--- config.mk ---
export PLATFORM = asap7
export DESIGN_NAME = photon_gate_counter
export DESIGN_NICKNAME = d
export VERILOG_FILES = /design/src/rtl/photon_gate_counter_pkg.sv /design/src/rtl/photon_gate_counter_zbcd_digit.sv /design/src/rtl/photon_gate_counter.sv
export SDC_FILE = /design/constraint.sdc
export NUM_CORES = 1
export LEC_CHECK = 0
export BUFFER_PORTS_ARGS = -buffer_cell BUFx2_ASAP7_75t_R
export CAP_MARGIN = 20
export CORE_AREA = 1 1 13.9 14.1
export CORNER = BC
export DETAILED_ROUTE_END_ITERATION = 16
export DIE_AREA = 0 0 14.9 15.1
export PLACE_DENSITY = 0.67
export REMOVE_ABC_BUFFERS = 1
export SLEW_MARGIN = 40
export SYNTH_ARGS = -nofsm -noshare
export SYNTH_HDL_FRONTEND = slang
export SYNTH_HIERARCHICAL = 1
export SYNTH_MINIMUM_KEEP_SIZE = 0
export SYNTH_SLANG_ARGS = --single-unit
--- constraint.sdc ---
# times in ps, capacitances in fF
create_clock -name clk -period 930 [get_ports clk]
set_clock_uncertainty 20 [all_clocks]
set_input_delay 93 -clock clk [delete_from_list [all_inputs] [get_ports clk]]
set_output_delay 93 -clock clk [all_outputs]
set_load 1 [all_outputs]
--- src/rtl/photon_gate_counter_pkg.sv ---
// Shared types and constants for the gated photon-rate counter.
package photon_gate_counter_pkg;

   localparam int         DIGITS_DEFAULT = 8;
   localparam logic [3:0] BCD_NINE       = 4'd9;

   typedef enum logic {ST_IDLE, ST_GATE} gate_state_e;
   typedef enum logic {ST_ARMED, ST_HOLD} hold_state_e;

endpackage

--- src/rtl/photon_gate_counter_zbcd_digit.sv ---
// One packed-BCD digit of the accumulator ripple chain (purely combinational).
module zbcd_digit
   import photon_gate_counter_pkg::*;
(
   input  logic       inc_in,
   input  logic [3:0] value,
   output logic [3:0] value_next,
   output logic       carry_out,
   output logic       is_nine
);

   always_comb begin
      is_nine    = (value == BCD_NINE);
      carry_out  = inc_in & is_nine;
      value_next = value;
      if (inc_in) begin
         value_next = is_nine ? 4'd0 : value + 4'd1;
      end
   end

endmodule

--- src/rtl/photon_gate_counter.sv ---
// Gated photon-rate counter: synchronised edge detect, dead-time holdoff,
// saturating BCD accumulation over back-to-back fixed windows.
module photon_gate_counter
   import photon_gate_counter_pkg::*;
#(
   parameter int GATE_CYCLES = 50_000_000,
   parameter int DEAD_CYCLES = 5,
   parameter int DIGITS      = DIGITS_DEFAULT
) (
   input  logic                clk,
   input  logic                rst_n,
   input  logic                en,
   input  logic                clear,
   input  logic                pulse_in,
   output logic [4*DIGITS-1:0] count_bcd,
   output logic                overflow,
   output logic                valid,
   output logic                gate_active,
   output logic                dead_active
);

   localparam int GW = $clog2(GATE_CYCLES);
   localparam int HW = $clog2(DEAD_CYCLES + 2);
   localparam logic [GW-1:0] GATE_LAST = GW'(GATE_CYCLES - 1);
   localparam logic [GW-1:0] GATE_ONE  = GW'(1);
   localparam logic [HW-1:0] DEAD_LOAD = HW'(DEAD_CYCLES);
   localparam logic [HW-1:0] HOLD_ONE  = HW'(1);

   logic [1:0]          sync_q, sync_d;
   logic                prev_q, prev_d;
   hold_state_e         hold_state_q, hold_state_d;
   logic [HW-1:0]       hold_cnt_q, hold_cnt_d;
   gate_state_e         gate_state_q, gate_state_d;
   logic [GW-1:0]       gate_cnt_q, gate_cnt_d;
   logic [4*DIGITS-1:0] acc_q, acc_d;
   logic                ovf_acc_q, ovf_acc_d;
   logic [4*DIGITS-1:0] count_q, count_d;
   logic                overflow_q, overflow_d;
   logic                valid_q, valid_d;

   logic                edge_det;
   logic                accept;
   logic                inc;
   logic                acc_sat;
   logic [4*DIGITS-1:0] acc_ripple;
   logic [4*DIGITS-1:0] acc_step;
   logic                ovf_step;
   logic [DIGITS:0]     carry;
   logic [DIGITS-1:0]   nine;

   // Input path and holdoff; the holdoff ignores window boundaries.
   always_comb begin
      sync_d       = {sync_q[0], pulse_in};
      prev_d       = sync_q[1];
      edge_det     = sync_q[1] & ~prev_q;
      accept       = 1'b0;
      hold_state_d = hold_state_q;
      hold_cnt_d   = hold_cnt_q;
      case (hold_state_q)
         ST_ARMED: begin
            if (edge_det) begin
               accept = 1'b1;
               if (DEAD_CYCLES != 0) begin
                  hold_state_d = ST_HOLD;
                  hold_cnt_d   = DEAD_LOAD;
               end
            end
         end
         ST_HOLD: begin
            hold_cnt_d = hold_cnt_q - HOLD_ONE;
            if (hold_cnt_q == HOLD_ONE) begin
               hold_state_d = ST_ARMED;
            end
         end
         default: hold_state_d = ST_ARMED;
      endcase
      if (clear) begin
         hold_state_d = ST_ARMED;
         hold_cnt_d   = '0;
      end
   end

   assign inc      = accept & (gate_state_q == ST_GATE);
   assign carry[0] = inc;

   for (genvar g = 0; g < DIGITS; g++) begin : g_digit
      zbcd_digit u_digit (
         .inc_in     (carry[g]),
         .value      (acc_q[4*g +: 4]),
         .value_next (acc_ripple[4*g +: 4]),
         .carry_out  (carry[g+1]),
         .is_nine    (nine[g])
      );
   end

   // Top carry only fires with every digit at 9; the value then holds.
   assign acc_sat  = carry[DIGITS] & (&nine);
   assign acc_step = acc_sat ? acc_q : acc_ripple;
   assign ovf_step = ovf_acc_q | acc_sat;

   always_comb begin
      gate_state_d = gate_state_q;
      gate_cnt_d   = gate_cnt_q;
      acc_d        = acc_q;
      ovf_acc_d    = ovf_acc_q;
      count_d      = count_q;
      overflow_d   = overflow_q;
      valid_d      = 1'b0;
      case (gate_state_q)
         ST_IDLE: begin
            gate_cnt_d = '0;
            acc_d      = '0;
            ovf_acc_d  = 1'b0;
            if (en) begin
               gate_state_d = ST_GATE;
            end
         end
         ST_GATE: begin
            if (!en) begin
               gate_state_d = ST_IDLE;
               gate_cnt_d   = '0;
               acc_d        = '0;
               ovf_acc_d    = 1'b0;
            end else if (gate_cnt_q == GATE_LAST) begin
               count_d    = acc_step;
               overflow_d = ovf_step;
               valid_d    = 1'b1;
               gate_cnt_d = '0;
               acc_d      = '0;
               ovf_acc_d  = 1'b0;
            end else begin
               gate_cnt_d = gate_cnt_q + GATE_ONE;
               acc_d      = acc_step;
               ovf_acc_d  = ovf_step;
            end
         end
         default: gate_state_d = ST_IDLE;
      endcase
      if (clear) begin
         gate_state_d = ST_IDLE;
         gate_cnt_d   = '0;
         acc_d        = '0;
         ovf_acc_d    = 1'b0;
         count_d      = '0;
         overflow_d   = 1'b0;
         valid_d      = 1'b0;
      end
   end

   always_ff @(posedge clk or negedge rst_n) begin
      if (!rst_n) begin
         sync_q       <= '0;
         prev_q       <= 1'b0;
         hold_state_q <= ST_ARMED;
         hold_cnt_q   <= '0;
         gate_state_q <= ST_IDLE;
         gate_cnt_q   <= '0;
         acc_q        <= '0;
         ovf_acc_q    <= 1'b0;
         count_q      <= '0;
         overflow_q   <= 1'b0;
         valid_q      <= 1'b0;
      end else begin
         sync_q       <= sync_d;
         prev_q       <= prev_d;
         hold_state_q <= hold_state_d;
         hold_cnt_q   <= hold_cnt_d;
         gate_state_q <= gate_state_d;
         gate_cnt_q   <= gate_cnt_d;
         acc_q        <= acc_d;
         ovf_acc_q    <= ovf_acc_d;
         count_q      <= count_d;
         overflow_q   <= overflow_d;
         valid_q      <= valid_d;
      end
   end

   assign count_bcd   = count_q;
   assign overflow    = overflow_q;
   assign valid       = valid_q;
   assign gate_active = (gate_state_q == ST_GATE);
   assign dead_active = (hold_state_q == ST_HOLD);

endmodule
==> results by group, run 1 <==
Clock network
  – Hold-fix buffers at CTS: 0
  – CTS tree: built
  – CTS resizes: 0
  – CTS sink cnt: 101
  – Post-CTS setup buffers: 0
  – Clock insertion delay at the later pin of the skew report: 51 ps
  – Root Driver: BUFx4
  – Clock slew at reported path FFs: 22 ps
  – CTS Buf Count: 9
  – H-tree levels: 3
  – Clock Tree Buf Depth: 2

Worst setup path
  – FF-to-FF setup slack: 309 ps
  – Type of origin of the critical path: register
  – Crit path largest cell delay: 57 ps
  – CP endpoint kind: register
  – Worst endpoint data arrival time: 636 ps
  – Maximum fanout along the worst path: 23
  – Cells on worst reg2reg path: 16
  – Most Frequent Cell on Critical Path: AND5x1
  – RR Endpoint: count_bcd[3]
  – Worst path slowest cell: AND4x2
  – Worst R2R Start: gate_active
  – CP Class: reg -> reg
  – WP data required: 945 ps
  – Critical-path cell list: INVx1, AND4x1, AND5x1, AND5x1, AND5x1, AND5x1, AND5x1, AND5x1, AND5x1, AND5x1, AND3x1, AND4x2, BUFx16f, NOR2x1, AO21x1, OAI22x1

Synthesis
  – Yosys cell types: 31
  – Mapped Cells: 551
  – Synth warn: 40
  – Syn avg cell area: 0.147 µm²
  – Cell area after synthesis: 81.0 µm²
  – Synthesized flop and latch total: 101
  – Most common flop cell mapped by yosys: DFFASRHQNx1
  – Post-synth ARST share: 1.00
  – Register area share after synthesis: 0.472

Job
  – Max-cap violations: 0

Detailed routing
  – Vias per std cell: 6.56
  – 1st-iter DRT viols: 162
  – Drt total wl: 1380 µm
  – Drt first pass iters: 4
  – Residual DRC: 0
  – WL/cell: 1.75 µm
  – Routed via count: 5,165
  – Antenna Nets Post-Route: 0

Floorplan
  – Die extent in y: 15.1 µm
  – Ports: 41
  – Initial Util: 0.487
  – Cell Rows: 48
  – Die width: 14.9 µm
  – Core area: 167 µm²
  – Die ar.: 225 µm²

Timing
  – Setup-failing EPs final: 0
  – Max Clk Rate: 1.61 GHz
  – Final slew viol count: 0
  – Final period utilization: 0.668
  – Setup_tns: 0 ps
  – Worst-Margin Slew: 178 ps
  – Min Tclk post-route: 621 ps
  – Normalized max-slew margin: 0.445
  – Final Hold Fails: 0
  – RSZ-0062 raised after global routing: false

Finish
  – Fin nets: 691
  – Share of layout cells above drive strength 1: 0.198
  – Cell Count, Final, Fillers Out: 787
  – ANT cells: 0
  – Area growth syn-to-layout: 12.7%
  – Core Util, Final: 0.548

Min path
  – Hold_sp: sync_q[0]
  – Worst Hold Path EP: sync_q[1]
  – Tightest Hold Check Type: reg -> reg
  – Hold Crit Depth: 1

Place
  – Final weighted congestion in routability-driven placement: 0.546
  – I/O Buffers: 40
  – Placed Cells: 771
  – DPL Wire Length: 959 µm

Status
  – Status: finished clean

Power
  – Worst vdd ir: 0.726 mV
  – Lkg Pwr: 40.8 nW
  – Tot Pwr: 0.000195 W
  – PwrDens: 2140 mW/mm²

Global routing
  – First-pass GRT wire length: 2270 µm
  – Gr ovfl total: 0
  – Largest net degree at the start of global routing: 71
  – GRT Total Usage: 0.0764
  – Number of global-route vias before repair: 4,880
-- critical path, delay by kind of cell, from the launching register on --
kind	cells	cell delay (ps)
AND/OR/NAND/NOR	12	461
buffers and inverters	2	45
flip-flops	1	41
AO/OA/AOI/OAI	2	31
-- synth_stat cells, types with 10 or more instances --
cell         instances  area share
DFFASRHQNx1        101        0.47
INVx1               86       0.046
NOR2x1              75       0.081
AO21x1              48       0.052
AND3x1              38       0.041
OAI22x1             33       0.059
NAND2x1             16       0.017
XOR2x2              14       0.028
BUFx2               10      0.0090
OAI21x1             10       0.014
OR4x1               10       0.013
-- metal layers --
metal,wire (µm),vias up,global-route usage
M3,706,222,0.156
M1,-,2020,-
M7,0,-,0
M6,0,0,0
M5,29,0,0.0211
M4,101,32,0.0213
M2,544,2891,0.174
-- worst max path at each step --
| stage | start | end | slack (ps) | depth (start not counted) |
|---|---|---|---|---|
| after floorplan | gate_active | count_bcd[31] | 227 | 15 |
| after global routing | gate_active | count_bcd[3] | 287 | 16 |
| after detailed placement | gate_active | count_bcd[20] | 312 | 16 |
| after CTS | gate_active | count_bcd[20] | 309 | 16 |
| final | gate_active | count_bcd[3] | 309 | 16 |
| after global placement | gate_active | count_bcd[1] | 275 | 15 |
-- cell type report --
| type | count | area (µm²) |
|---|---|---|
| fillers | 883 | 75.2 |
| flip-flops and latches | 101 | 38.3 |
| multi-input cells | 333 | 36.0 |
| tie cells | 101 | 4.42 |
| inverters | 94 | 4.34 |
| repair buffers | 46 | 3.91 |
| well taps | 96 | 2.80 |
| clock buffers | 11 | 1.17 |
| clock inverters | 5 | 0.423 |
-- metrics by stage --
step                      cell area (µm²)  setup WS, ps  hold WS [ps]
after global routing                 91.4           287          12.0
after CTS                            91.4           309          11.4
after detailed placement             89.8           312          11.3
after global placement               89.1           275          11.5
final                                91.4           309          11.1
after floorplan                      83.0           227          10.8
-- cells in the final DEF, fill, tap and decap left out, types with 10 or more instances in the layout --
| cell | instances |
|---|---|
| OAI22x1 | 33 |
| BUFx2 | 41 |
| NOR2x1 | 75 |
| XOR2x2 | 14 |
| OR4x1 | 10 |
| OAI21x1 | 10 |
| AO21x1 | 48 |
| INVx1 | 86 |
| DFFASRHQNx1 | 101 |
| TIEHIx1 | 101 |
| NAND2x1 | 16 |
| AND3x1 | 38 |
-- logic make-up (layout without fill, tap and decap cells) --
kind of cell,Yosys count,after routing,synth area share
and+or+nand+nor,194,194,0.226
AOI/OAI and AO/OA,116,116,0.173
buffers and inverters,116,156,0.0828
DFF,101,101,0.472
xor gates and xnor gates,23,23,0.0455
other,1,101,0.000540
-- sequential cells by signal, indices dropped and copies added (netlist names) --
name	cells
sync_q	2
hold_cnt_q	3
dead_active	1
count_bcd	32
valid	1
ovf_acc_q	1
prev_q	1
overflow	1
acc_q	32
gate_active	1
gate_cnt_q	26
-- report_power, final --
part / switching, W / internal, W
logic: 0.0000117 / 0.00000264
clock network: 0.0000564 / 0.0000328
registers: 0.000000998 / 0.0000907
total: 0.0000691 / 0.000126
No activity file was read; power rests on OpenSTA's default activity.
==> run 2: changes to the inputs <==
Clock period 930 ps to 585 ps, I/O delays scaled along.
==> run 2 against run 1 <==
Against the previous run: non-clock buffer count grew 5; fmax up 9.8%; critical path type unchanged; critical path depth is the same; flip-flop and latch count stayed put; hold slack worse by 7.6 ps; total power increased by 74%; sequential share of layout area decreased by 0.39 points; clock power increased by 92%; clock-buffer cell count rose by 2; register-to-register slack got worse by 290 ps; final cell count up 0.64%; final area up 0.94%.
==> results by group, run 2 (synthesis gave the netlist of run 1 again) <==
Status
  – Status: finished clean

Detailed routing
  – Vias per std cell: 6.60 (+0.58%)
  – M4 routed wirelength: 86 µm (-15%)
  – Residual DRC: 0 (unchanged)
  – Drt first pass iters: 3 (-1)
  – WL/cell: 1.70 µm (-3.3%)
  – Drt total wl: 1340 µm (-2.7%)
  – Top Metal Used: M5
  – Routed via count: 5,228 (+1.2%)
  – 1st-iter DRT viols: 96 (-41%)
  – M2 WL: 557 µm (+2.4%)
  – M3 routed WL: 668 µm (-5.4%)
  – Antenna Nets Post-Route: 0 (unchanged)

Timing
  – Final period utilization: 0.967 (+0.299)
  – Final slew viol count: 0 (unchanged)
  – Max Clk Rate: 1.77 GHz (+9.8%)
  – Final Hold Fails: 0 (unchanged)
  – Min Tclk post-route: 566 ps (-55.3 ps)
  – Setup-failing EPs final: 0 (unchanged)
  – Setup ws final: 19.0 ps (-290 ps)
  – RSZ-0062 raised after global routing: false
  – Worst-Margin Slew: 179 ps (+1.76 ps)
  – Setup_tns: 0 ps (unchanged)
  – Normalized max-slew margin: 0.440 (-0.00551)
  – Hold WS: 3.44 ps (-7.63 ps)

Clock network
  – CTS sink cnt: 101 (unchanged)
  – Clock Tree Buf Depth: 2 (unchanged)
  – CTS tree: built
  – CTS Buf Count: 9 (unchanged)
  – Root Driver: BUFx4
  – Clock insertion delay at the later pin of the skew report: 50 ps (about the same)
  – H-tree levels: 3 (unchanged)
  – Clock slew at reported path FFs: 22 ps (about the same)

Worst setup path
  – WP buf/inv: 2 (unchanged)
  – FF-to-FF setup slack: 19 ps (-290 ps)
  – CP endpoint kind: register
  – Worst endpoint data arrival time: 581 ps (-55 ps)
  – Maximum fanout along the worst path: 33 (+43%)
  – Delay-heaviest family, CP: simple AND/OR/NAND/NOR gates
  – CP Class: reg -> reg
  – Critical-path cell list: INVx1, AND4x1, AND5x1, AND5x1, AND5x2, AND5x2, AND5x1, AND5x1, AND5x1, AND5x1, AND3x1, AND4x2, BUFx6f, NOR2x1, AO21x1, OAI22x1
  – Worst path slowest cell: AND5x1
  – Most Frequent Cell on Critical Path: AND5x1
  – Type of origin of the critical path: register
  – Crit path largest cell delay: 46 ps (-11 ps)
  – WP data required: 600 ps (-344 ps)

Finish
  – ANT cells: 0 (unchanged)
  – Cell Count, Final, Fillers Out: 792 (+0.64%)
  – Fin nets: 696 (+0.72%)
  – Area growth syn-to-layout: 13.8%
  – Share of layout cells above drive strength 1: 0.207 (+0.00863)
  – Fillers: 879 (-0.45%)
  – Commonest non-fill, non-tap cells in the layout: DFFASRHQNx1, TIEHIx1, INVx1

Global routing
  – Largest net degree at the start of global routing: 68 (-4.2%)
  – Gr ovfl total: 0 (unchanged)
  – First-pass GRT wire length: 2250 µm (-0.62%)
  – GRT Total Usage: 0.0752 (-0.00120)
  – Number of global-route vias before repair: 4,906 (+0.53%)

Floorplan
  – Die width: 14.9 µm (unchanged)
  – Cell Rows: 48 (unchanged)
  – Initial Util: 0.487 (unchanged)
  – Core area: 167 µm² (unchanged)
  – Ports: 41 (unchanged)
  – Die ar.: 225 µm² (unchanged)
  – Die extent in y: 15.1 µm (unchanged)

Power
  – PwrDens: 3690 mW/mm² (+73%)
  – Worst vdd ir: 1.50 mV (+110%)
  – Lkg Pwr: 41.1 nW (+0.85%)

Place
  – Final weighted congestion in routability-driven placement: 0.558 (+2.2%)
  – Pre-CTS setup slack: 8.94 ps (-303 ps)
  – DPL Wire Length: 940 µm (-2.0%)
  – Placed Cells: 772 (+0.13%)
  – I/O Buffers: 40 (unchanged)

Min path
  – Tightest Hold Check Type: in -> async

Job
  – Max-cap violations: 0 (unchanged)
## run 2: worst register-to-register path, stage by stage (launching register included)
cell and delay [ps]:
DFFASRHQNx1 41, INVx1 15, AND4x1 27, AND5x1 40, AND5x1 46, AND5x2 39, AND5x2 35, AND5x1 42
AND5x1 44, AND5x1 44, AND5x1 33, AND3x1 18, AND4x2 30, BUFx6f 24, NOR2x1 20, AO21x1 23
OAI22x1 11
## run 2: final cells by class
| type | count | area, µm² | share of cell area |
|---|---|---|---|
| Clock buffer | 13 | 1.79 | 0.0194 |
| Tie cell | 101 | 4.42 | 0.0479 |
| Multi-Input combinational cell | 333 | 36.4 | 0.394 |
| Tap cell | 96 | 2.80 | 0.0304 |
| Clock inverter | 3 | 0.277 | 0.00300 |
| Timing Repair Buffer | 51 | 3.94 | 0.0427 |
| Sequential cell | 101 | 38.3 | 0.415 |
| Inverter | 94 | 4.34 | 0.0471 |
## run 2: routing by layer
layer,global-route usage,vias to the layer above
M5,0.0230,0
M4,0.0184,29
M3,0.149,217
M2,0.178,2952
M6,0,0
M7,0,-
M1,-,2030
## run 2: per-stage QoR
step           power (W)  area [µm²]  utilization
6_report        0.000340        92.2        0.554
5_1_grt         0.000351        92.2        0.554
4_1_cts         0.000343        91.9        0.552
3_5_place_dp    0.000173        89.5        0.537
3_3_place_gp    0.000173        89.5        0.537
2_1_floorplan   0.000165        83.0            -
## run 2: worst paths after layout
kind                              from       endpoint  cells past startpoint
min                              rst_n  count_bcd[13]                      1
min in group clk                 clear  hold_cnt_q[0]                      3
max                        gate_active   count_bcd[0]                     16
min reg2reg                  sync_q[0]      sync_q[1]                      1
max in group asynchronous        rst_n         prev_q                      2
max reg2reg                gate_active   count_bcd[0]                     16
## run 2: report_power, final
group	leakage [nW]	switching (W)	total (W)	internal, W
Clock	1.73	0.0000882	0.000171	0.0000826
Combinational	29.2	0.0000187	0.0000234	0.00000474
Sequential	10.1	0.00000158	0.000146	0.000144
## run 2: timing repair
item | 4_1_cts | 5_1_grt
setup buffers | 0 | 0
hold buffers | 4 | 0
gates resized for setup | 0 | 2
endpoints found under the hold margin | 4 | 0
endpoints found under the setup margin | 0 | 64
==> run 3: changes to the inputs <==
Settings changed: CORE_AREA 1 1 13.9 14.1 to 1 1 13.1 13.3, DIE_AREA 0 0 14.9 15.1 to 0 0 14.1 14.3, SYNTH_HIERARCHICAL 1 to unset, SYNTH_MINIMUM_KEEP_SIZE 0 to unset.
==> run 3 against run 2 <==
Against the previous run: synthesized cell count shrank 15%; clock power rose by 6%; hold slack got worse by 1.7 ps; fmax up 40%; largest cell class unchanged; largest power group unchanged.
==> results by group, run 3 <==
Status
  – Status: finished clean

Synthesis
  – Synth warn: 1 (-98%)
  – Most common cell in the netlist: DFFASRHQNx1
  – Register area share after synthesis: 0.534 (+0.0619)
  – Cell area after synthesis: 71.6 µm² (-12%)
  – Synthesized flop and latch total: 101 (unchanged)
  – Synth top area cells: DFFASRHQNx1, AND3x1, INVx1
  – Syn avg cell area: 0.153 µm² (+4.1%)
  – Largest family of logic cells by synthesized area: simple AND/OR/NAND/NOR gates
  – Post-synth ARST share: 1.00 (unchanged)
  – Most common flop cell mapped by yosys: DFFASRHQNx1
  – Post-synth top cells: DFFASRHQNx1, INVx1, AND3x1
  – Yosys cell types: 30 (-3.2%)
  – Post-synthesis xor/xnor area fraction: 0.0584 (+0.0129)
  – Mapped Cells: 468 (-15%)
  – Adder-Cell Fraction of Synth Area: 0 (unchanged)
  – Compound-gate portion of the synthesized area: 0.114 (-0.0589)
  – Dominant cell type by area after synthesis: DFFASRHQNx1
  – Simple-gate share of the synthesized area: 0.232 (+0.00637)
  – Yosys top cell area share: 0.534 (+0.0619)

Timing
  – Hold WS: 1.78 ps (-1.66 ps)
  – Setup-failing EPs final: 0 (unchanged)
  – Min Tclk post-route: 405 ps (-161 ps)
  – Final period utilization: 0.693 (-0.275)
  – Final slew viol count: 0 (unchanged)
  – Normalized max-slew margin: 0.378 (-0.0615)
  – RSZ-0062 raised after global routing: false
  – Setup_tns: 0 ps (unchanged)
  – Max Clk Rate: 2.47 GHz (+40%)
  – Final Hold Fails: 0 (unchanged)
  – Worst-Margin Slew: 199 ps (+19.7 ps)

Clock network
  – H-tree levels: 3 (unchanged)
  – Clock Tree Buf Depth: 2 (unchanged)
  – CTS Buf Count: 9 (unchanged)
  – CTS tree: built
  – Post-CTS setup buffers: 0 (unchanged)
  – CTS sink cnt: 101 (unchanged)
  – Root Driver: BUFx4
  – Clock insertion delay at the later pin of the skew report: 50 ps (about the same)
  – Clock slew at reported path FFs: 21 ps (about the same)

Finish
  – Multi-input gate area: 29.0 µm² (-20%)
  – Commonest non-fill, non-tap cells in the layout: DFFASRHQNx1, TIEHIx1, INVx1
  – Share of layout cells above drive strength 1: 0.232 (+0.0248)
  – Area growth syn-to-layout: 16.0%
  – Register Area: 38.3 µm² (unchanged)
  – Cell Count, Final, Fillers Out: 703 (-11%)
  – ANT cells: 0 (unchanged)
  – Design area: 83.1 µm² (-9.9%)
  – Fin nets: 613 (-12%)
  – Fillers: 769 (-13%)

Detailed routing
  – 1st-iter DRT viols: 126 (+31%)
  – Residual DRC: 0 (unchanged)
  – WL/cell: 1.86 µm (+9.8%)
  – Routed via count: 4,777 (-8.6%)
  – Drt total wl: 1310 µm (-2.5%)
  – Vias per std cell: 6.80 (+2.9%)
  – Antenna Nets Post-Route: 0 (unchanged)
  – Drt first pass iters: 2 (-1)

Worst setup path
  – Worst endpoint data arrival time: 430 ps (-151 ps)
  – Maximum fanout along the worst path: 44 (+33%)
  – CP endpoint kind: register
  – CP Class: reg -> reg
  – WP data required: 610 ps (+10 ps)
  – Type of origin of the critical path: register

Floorplan
  – Initial Util: 0.490 (+0.00316)
  – Ports: 41 (unchanged)
  – Die extent in y: 14.3 µm (-5.3%)
  – Cell Rows: 45 (-6.3%)
  – Die ar.: 202 µm² (-10%)
  – Core area: 146 µm² (-12%)
  – Die width: 14.1 µm (-5.4%)

Place
  – Placed Cells: 684 (-11%)
  – I/O Buffers: 40 (unchanged)
  – Placed cell areas: 80.6 µm² (-9.9%)
  – Final weighted congestion in routability-driven placement: 0.521 (-6.7%)
  – DPL Wire Length: 904 µm (-3.8%)

Global routing
  – First-pass GRT wire length: 2160 µm (-4.0%)
  – Largest net degree at the start of global routing: 70 (+2.9%)
  – M3 GRT Util: 0.169 (+0.0197)
  – Gr ovfl total: 0 (unchanged)
  – Gr busiest metal: M2
  – GR Util M4: 0.0188 (+0.000405)
  – GRT Total Usage: 0.0827 (+0.00755)
  – Grt M2 use: 0.186 (+0.00896)
  – Number of global-route vias before repair: 4,518 (-7.9%)

Job
  – Max-cap violations: 0 (unchanged)

Power
  – Lkg Pwr: 36.5 nW (-11%)
  – PwrDens: 4210 mW/mm² (+14%)
  – Worst vdd ir: 1.23 mV (-18%)

Min path
  – Tightest Hold Check Type: in -> async
==> run 3: changes by cell type after synthesis, sizes merged, moves of 9 or more <==
cell / change
AND4: -9
OR3: +15
OR4: +15
NOR2: -62
AO32: +26
AO21: -31
INV: -22
AND2: +26
OAI22: -28
==> run 3: where the power goes <==
part	internal [W]	total (W)	leakage [nW]	switching, W
logic	0.00000501	0.0000226	24.4	0.0000175
clock network	0.0000933	0.000181	1.91	0.0000877
registers	0.000144	0.000146	10.1	0.00000164
==> run 3: layout make-up <==
cell class / count / area share
clock inverters: 2 / 0.00246
tie cells: 101 / 0.0532
repair buffers: 45 / 0.0407
inverters: 72 / 0.0381
flip-flops and latches: 101 / 0.461
multi-input cells: 278 / 0.349
clock buffers: 14 / 0.0244
well taps: 90 / 0.0316
==> run 3: worst max-delay path: stages, from the launching register on <==
cell	delay, ps
DFFASRHQNx1	56
OR5x1	49
OR2x2	28
INVx1	8
AND4x1	70
INVx1	50
AND2x2	64
AND2x2	36
==> run 3: final timing paths <==
path / from / end / slack, ps / cells after the start
max: gate_cnt_q[0] / acc_q[12] / 180 / 7
min: rst_n / count_bcd[14] / 2 / 1
max reg2reg: gate_cnt_q[0] / acc_q[12] / 180 / 7
min reg2reg: sync_q[0] / sync_q[1] / 12 / 1
max in group asynchronous: rst_n / gate_cnt_q[5] / 447 / 2
min in group clk: pulse_in / sync_q[0] / 9 / 3
==> run 3: repair_timing <==
item	4_1_cts	5_1_grt
hold buffers	3	0
endpoints found under the setup margin	0	0
hold endpoints to repair	2	0
gates resized for setup	0	0
==> run 3: cells by family after synthesis <==
| family | Yosys count |
|---|---|
| AND/OR/NAND/NOR | 179 |
| flip-flops | 101 |
| buffers and inverters | 88 |
| AO/OA/AOI/OAI | 73 |
| XOR/XNOR | 26 |
| other | 1 |
==> run 3: stage by stage <==
| step | power (W) | setup slack (ps) | utilization |
|---|---|---|---|
| 2_1_floorplan | 0.000164 | 251 | - |
| 3_3_place_gp | 0.000172 | 203 | 0.550 |
| 3_5_place_dp | 0.000173 | 195 | 0.551 |
| 4_1_cts | 0.000352 | 191 | 0.568 |
| 5_1_grt | 0.000361 | 176 | 0.568 |
| 6_report | 0.000349 | 180 | 0.568 |
==> run 3: layer usage <==
metal | routed length (µm) | share of wire
M7 | 0 | 0
M6 | 0 | 0
M5 | 41 | 0.031
M4 | 92 | 0.070
M3 | 684 | 0.52
M2 | 491 | 0.37
